File: config.mk
export PLATFORM = asap7
export DESIGN_NAME = ad9361_samp_gate
export DESIGN_NICKNAME = d
export VERILOG_FILES = /design/src/rtl/ad9361_samp_gate.sv
export SDC_FILE = /design/constraint.sdc
export NUM_CORES = 2
export LEC_CHECK = 0
export BUFFER_PORTS_ARGS = -buffer_cell BUFx4_ASAP7_75t_R
export CAP_MARGIN = 20
export CORE_ASPECT_RATIO = 0.7
export CORE_MARGIN = 1.2
export CORE_UTILIZATION = 35
export CORNER = BC
export DETAILED_ROUTE_END_ITERATION = 8
export GPL_TIMING_DRIVEN = 0
export SYNTH_ARGS = -nofsm -noshare
export SYNTH_HDL_FRONTEND = slang
export SYNTH_SLANG_ARGS = --single-unit
File: constraint.sdc
# times in ps, capacitances in fF
create_clock -name clk -period 15780 [get_ports clk]
set_clock_uncertainty 20 [all_clocks]
set_input_delay 3945 -clock clk [delete_from_list [all_inputs] [get_ports clk]]
set_output_delay 3945 -clock clk [all_outputs]
set_load 1 [all_outputs]
File: src/rtl/ad9361_samp_gate.sv
// Per-channel IQ magnitude gate for AD9361 RX samples: magnitude estimate, 2^L boxcar,
// hysteresis/hang-time FSM, with data delayed so pre-trigger samples are still emitted.
//
// state  | meaning
// CLOSED | gate shut, waiting for avg > thr_on
// OPEN   | gate open, avg has not yet fallen to thr_off
// HANG   | gate open, counting down hold_len clocks before closing
module ad9361_samp_gate #(
    parameter int NUM_CHANNELS       = 4,
    parameter int DATA_WIDTH         = 12,
    parameter int ABS_WIDTH          = 16,
    parameter int LOG2_FILTER_LENGTH = 3,
    parameter int NUM_DELAY          = 26,
    parameter int HOLD_WIDTH         = 16
) (
    input  logic                               clk,
    input  logic                               rst,
    input  logic                               en,
    input  logic [ABS_WIDTH-1:0]               thr_on,
    input  logic [ABS_WIDTH-1:0]               thr_off,
    input  logic [HOLD_WIDTH-1:0]              hold_len,
    input  logic [NUM_CHANNELS-1:0]            valid_in,
    input  logic [NUM_CHANNELS*DATA_WIDTH-1:0] data_i_in,
    input  logic [NUM_CHANNELS*DATA_WIDTH-1:0] data_q_in,
    output logic [NUM_CHANNELS-1:0]            valid_out,
    output logic [NUM_CHANNELS*DATA_WIDTH-1:0] data_i_out,
    output logic [NUM_CHANNELS*DATA_WIDTH-1:0] data_q_out,
    output logic [NUM_CHANNELS-1:0]            gate_open,
    output logic [NUM_CHANNELS-1:0]            gate_rise
);

    localparam int FILT_LEN  = 1 << LOG2_FILTER_LENGTH;
    localparam int SUM_WIDTH = ABS_WIDTH + LOG2_FILTER_LENGTH;

    typedef enum logic [1:0] {
        ST_CLOSED = 2'd0,
        ST_OPEN   = 2'd1,
        ST_HANG   = 2'd2
    } gate_state_t;

    // Unsigned result is DATA_WIDTH wide so the most negative input maps to 2^(DW-1).
    function automatic logic [DATA_WIDTH-1:0] abs_val(input logic [DATA_WIDTH-1:0] x);
        return x[DATA_WIDTH-1] ? (~x + DATA_WIDTH'(1)) : x;
    endfunction

    logic [NUM_CHANNELS*DATA_WIDTH-1:0] dly_i [NUM_DELAY];
    logic [NUM_CHANNELS*DATA_WIDTH-1:0] dly_q [NUM_DELAY];
    logic [NUM_CHANNELS-1:0]            dly_v [NUM_DELAY-1];
    logic [NUM_CHANNELS-1:0]            open_nxt;

    // valid_out pairs the delayed valid with the gate state of the same output cycle.
    always_ff @(posedge clk or posedge rst) begin
        if (rst) begin
            for (int k = 0; k < NUM_DELAY; k++) begin
                dly_i[k] <= '0;
                dly_q[k] <= '0;
            end
            for (int k = 0; k < NUM_DELAY-1; k++) dly_v[k] <= '0;
            valid_out <= '0;
        end else begin
            dly_i[0] <= data_i_in;
            dly_q[0] <= data_q_in;
            dly_v[0] <= valid_in;
            for (int k = 1; k < NUM_DELAY; k++) begin
                dly_i[k] <= dly_i[k-1];
                dly_q[k] <= dly_q[k-1];
            end
            for (int k = 1; k < NUM_DELAY-1; k++) dly_v[k] <= dly_v[k-1];
            valid_out <= dly_v[NUM_DELAY-2] & open_nxt;
        end
    end

    assign data_i_out = dly_i[NUM_DELAY-1];
    assign data_q_out = dly_q[NUM_DELAY-1];

    for (genvar c = 0; c < NUM_CHANNELS; c++) begin : g_ch
        logic [DATA_WIDTH-1:0] abs_i, abs_q, mag_max, mag_min, mag;
        logic [ABS_WIDTH-1:0]  mag_r;
        logic [ABS_WIDTH-1:0]  hist [FILT_LEN];
        logic [SUM_WIDTH-1:0]  sum_r;
        logic [ABS_WIDTH-1:0]  avg;
        gate_state_t           state, state_nxt;
        logic [HOLD_WIDTH-1:0] cnt, cnt_nxt;
        logic                  rise_r, rise_nxt;
        logic                  open_c, open_nxt_c;

        always_comb begin
            abs_i   = abs_val(data_i_in[c*DATA_WIDTH +: DATA_WIDTH]);
            abs_q   = abs_val(data_q_in[c*DATA_WIDTH +: DATA_WIDTH]);
            mag_max = (abs_i > abs_q) ? abs_i : abs_q;
            mag_min = (abs_i > abs_q) ? abs_q : abs_i;
            mag     = mag_max + (mag_min >> 1);
        end

        always_ff @(posedge clk or posedge rst) begin
            if (rst) begin
                mag_r <= '0;
                sum_r <= '0;
                for (int k = 0; k < FILT_LEN; k++) hist[k] <= '0;
            end else begin
                mag_r   <= valid_in[c] ? ABS_WIDTH'(mag) : '0;
                hist[0] <= mag_r;
                for (int k = 1; k < FILT_LEN; k++) hist[k] <= hist[k-1];
                sum_r   <= sum_r + SUM_WIDTH'(mag_r) - SUM_WIDTH'(hist[FILT_LEN-1]);
            end
        end

        assign avg = sum_r[SUM_WIDTH-1:LOG2_FILTER_LENGTH];

        always_ff @(posedge clk or posedge rst) begin
            if (rst) begin
                state  <= ST_CLOSED;
                cnt    <= '0;
                rise_r <= 1'b0;
            end else begin
                state  <= state_nxt;
                cnt    <= cnt_nxt;
                rise_r <= rise_nxt;
            end
        end

        always_comb begin
            state_nxt = state;
            cnt_nxt   = cnt;
            rise_nxt  = 1'b0;
            if (!en) begin
                state_nxt = ST_CLOSED;
                cnt_nxt   = '0;
            end else begin
                case (state)
                    ST_CLOSED: begin
                        if (avg > thr_on) begin
                            state_nxt = ST_OPEN;
                            rise_nxt  = 1'b1;
                        end
                    end
                    ST_OPEN: begin
                        // thr_on is tested first so a thr_off above thr_on cannot close a strong signal
                        if (!(avg > thr_on) && (avg <= thr_off)) begin
                            if (hold_len != '0) begin
                                state_nxt = ST_HANG;
                                cnt_nxt   = hold_len;
                            end else begin
                                state_nxt = ST_CLOSED;
                            end
                        end
                    end
                    ST_HANG: begin
                        if (avg > thr_on) begin
                            state_nxt = ST_OPEN;
                            cnt_nxt   = '0;
                        end else if (cnt == HOLD_WIDTH'(1)) begin
                            state_nxt = ST_CLOSED;
                            cnt_nxt   = '0;
                        end else begin
                            cnt_nxt = cnt - HOLD_WIDTH'(1);
                        end
                    end
                    default: begin
                        state_nxt = ST_CLOSED;
                        cnt_nxt   = '0;
                    end
                endcase
            end
        end

        always_comb begin
            open_c     = (state != ST_CLOSED);
            open_nxt_c = (state_nxt != ST_CLOSED);
        end

        assign gate_open[c] = open_c;
        assign gate_rise[c] = rise_r;
        assign open_nxt[c]  = open_nxt_c;
    end

endmodule

==> flow_metrics.tcl <==
set metrics [dict create \
    status "finished, violations left" \
    violations "negative hold slack" \
    synthToLayoutAreaGrowth_pct 18.20 \
    viasPerCell 5.709 \
    cpPeakStageDelay_ps 34 \
    drive_gt1_share_pct 14.64 \
    power_density_nw_per_um2 404.8 \
    final_cell_mix "INVx1, DFFASRHQNx1, TIEHIx1" \
    ys_ff_latch 3184 \
    peakVddDrop_mv 0.2086 \
    hold_slack_ps -4.855 \
    core_area_um2 4605 \
    worst-setup-path-type "primary input to asynchronous set/reset pin" \
    worst_pin_slew_ps 144.8 \
    cts_root_buffer "BUFx16f" \
    grt_start_max_net_pins 64 \
    h-tree-depth 4 \
    multi_input_area_um2 250.3 \
    yosys_most_used_dff "DFFASRHQNx1" \
    drv_cap 0 \
    syn_area_um2 1619 \
    cts_buffers 156 \
    start_kind "primary input" \
    mostFrequentLayoutCell "INVx1" \
    maxSlewViolCount 0 \
    avgSynthCellArea_um2 0.1848 \
    ys_types 52 \
    cp_common_cell "BUFx16f" \
    synth.top_cells.by_area "DFFASRHQNx1, INVx1, XNOR2x2, AO21x1, BUFx2" \
    swShare_pct 29.07 \
    remaining_drc_errors 0 \
    fin_crit_ps 4415 \
    die_y_um 59.30 \
    grt.total_usage_pct 5.284 \
    fp.dieW_um 83.69 \
    finalSetupTns_ps 0 \
    dpl_worst_slack_ps 11300 \
    worstSkewPairLatency_ps 104 \
    p_seq_share_pct 40.4 \
    cp_top_family "buffers and inverters" \
    n_fill_cell 21670 \
    grt_remaining_overflow 0 \
    grt_pass1_wl_um 35250 \
    grt_pass1_vias 68550 \
    drt_iter0_markers 2883 \
    vias 75990 \
    cts_sinks 3184 \
    place.gp.congestion 0.5541 \
    synthCells 8760 \
    finalCritPeriodShare_pct 27.98 \
    intPower_mw 0.5487 \
    cts_buffer_depth 4 \
    cts_tree "done" \
    yosysWarnings 1 \
    crit_path_cell_trace "BUFx4, INVx3, BUFx16f, BUFx16f, BUFx16f, BUFx16f, BUFx16f, BUFx16f, BUFx16f, BUFx16f, BUFx16f, BUFx16f" \
    routed_wl_um 21600 \
    critPathRequiredTime_ps 15872 \
    rows 210 \
    p_leak_nw 755.2 \
    io_pins 259 \
    path_max_fanout 60 \
    fmax_ghz 0.2265 \
    cts_setup_buffers 0 \
    maxSlewHeadroom_pct 54.76 \
    fin_ws_ps 11365 \
    worstHoldPathType "flop to flop" \
    cp_slowest_cell "BUFx16f" \
    hold_viol 7 \
    async_flop_share_pct 100.0 \
    cp.arrival_ps 4507 \
    pwr-share-comb_pct 26.7 \
    finalSetupViolations 0 \
    routedWlPerCell_um 1.623 \
    cp_num_buf_inv 12 \
    io_buffer_count 230 \
    rsz0062_at_grt "false" \
    yosysSeqAreaShare_pct 74.55 \
    nets 12680 \
    ff_latch_area_um2 1207 \
    ant_nets 0 \
    yosysTopAreaCell "DFFASRHQNx1" \
    drt-pass1-iter-count 4 \
    antenna_cells 0 \
    dpl.hpwl_um 14920 \
    clk_pin_slew_ps 21 \
    start_util_pct 35.16 \
    dieArea_um2 4963 \
    synth_top_area_share_pct 74.55 \
    p_clk_share_pct 32.9 \
    end_kind "asynchronous set/reset pin" \
    switchingPower_mw 0.2252 \
]
Yosys cell counts, drive strengths merged (51+ instances only):
| cell type | number |
|---|---|
| NOR2 | 69 |
| OA211 | 67 |
| INV | 3257 |
| MAJ | 108 |
| XNOR2 | 300 |
| AND2 | 145 |
| XOR2 | 81 |
| OR2 | 64 |
| AOI21 | 60 |
| OR4 | 51 |
| AND3 | 104 |
| NAND2 | 132 |
| OA21 | 120 |
| OR3 | 95 |
| AO21 | 197 |
| FA | 72 |
| DFFASRHQN | 3184 |
| BUF | 250 |
worst reg2reg max path: stages (launching register included):
cell,delay [ps]
DFFASRHQNx1,51
FAx1,57
FAx1,27
INVx1,18
FAx1,25
INVx1,13
MAJx2,22
MAJx2,21
FAx1,16
INVx1,18
FAx1,27
INVx1,13
MAJx2,22
MAJx2,21
FAx1,16
INVx1,18
FAx1,25
INVx1,13
MAJx2,21
AO21x1,18
OAI21x1,10
OR3x1,19
OA21x2,16
AO21x1,12
XNOR2x2,21
kinds of logic after synthesis:
| logic type | share of synthesized area, % |
|---|---|
| buffers and inverters | 9.988 |
| AND/OR/NAND/NOR | 4.437 |
| other | 0.002702 |
| XOR/XNOR | 3.780 |
| adder cells (fa/ha/maj) | 1.783 |
| AO/OA/AOI/OAI | 5.461 |
| flip-flops | 74.55 |
worst paths after layout:
check | start | endpoint | slack, ps | cells past startpoint
setup reg to reg | g_ch[2].mag_r[1]$_DFF_PP0_ | g_ch[2].sum_r[17]$_DFF_PP0_ | 15201 | 24
setup / recovery | rst | dly_v[66]$_DFF_PP0_ | 11365 | 12
hold reg to reg | dly_i[824]$_DFF_PP0_ | dly_i[776]$_DFF_PP0_ | -5 | 1
max in group clk | data_q_in[24] | g_ch[2].mag_r[10]$_DFF_PP0_ | 11387 | 21
min in group asynchronous | rst | data_i_out[18]$_DFF_PP0_ | 3838 | 2
hold / removal | dly_i[824]$_DFF_PP0_ | dly_i[776]$_DFF_PP0_ | -5 | 1
sequential cells by signal, indices dropped and copies added, names as in the netlist:
register and count:
data_i_out 48, data_q_out 48, dly_i 1200, dly_q 1200
dly_v 100, g_ch.cnt 64, g_ch.hist 384, g_ch.mag_r 48
g_ch.rise_r 4, g_ch.state 8, g_ch.sum_r 76, valid_out 4
power groups by stage:
stage / combinational, mW / clock, mW / sequential (mW)
after floorplan: 0.185 / 0 / 0.388
after global placement: 0.201 / 0 / 0.418
after detailed placement: 0.206 / 0 / 0.319
after CTS: 0.207 / 0.261 / 0.313
after global routing: 0.217 / 0.270 / 0.314
final: 0.207 / 0.255 / 0.313
cell type report:
type | instances | share of cell area (%)
tie | 3184 | 7.277
tap | 738 | 1.124
timing repair buffer | 353 | 2.485
multi-input combinational | 2068 | 13.08
buffer | 250 | 1.006
clock buffer | 226 | 4.087
clock inverter | 50 | 0.4282
sequential | 3184 | 63.07
inverter | 3257 | 7.445
repair_timing:
action                                 4_1_cts  5_1_grt
endpoints found under the hold margin       59        3
hold buffers                                59        3
resized for setup                            0        0
per-layer routing:
layer / routed length (um) / part of all wire (%) / track usage (%)
M2: 8551 / 40 / 13.00
M3: 10090 / 47 / 9.933
M4: 1695 / 7.8 / 1.389
M5: 1260 / 5.8 / 1.972
M6: 0 / 0 / 0
M7: 0 / 0 / 0
per-stage QoR:
| step | instances | utilization [%] | power, mW | instance area (um2) |
|---|---|---|---|---|
| after floorplan | 11940 | - | 0.5729 | 1758 |
| after global routing | 13310 | 41.56 | 0.8008 | 1914 |
| after CTS | 13310 | 41.55 | 0.7812 | 1914 |
| final | 13310 | 41.56 | 0.7746 | 1914 |
| after global placement | 12910 | 39.16 | 0.6187 | 1803 |
| after detailed placement | 12970 | 39.58 | 0.5248 | 1823 |
Note: power is estimated with default switching activity, not from simulation.
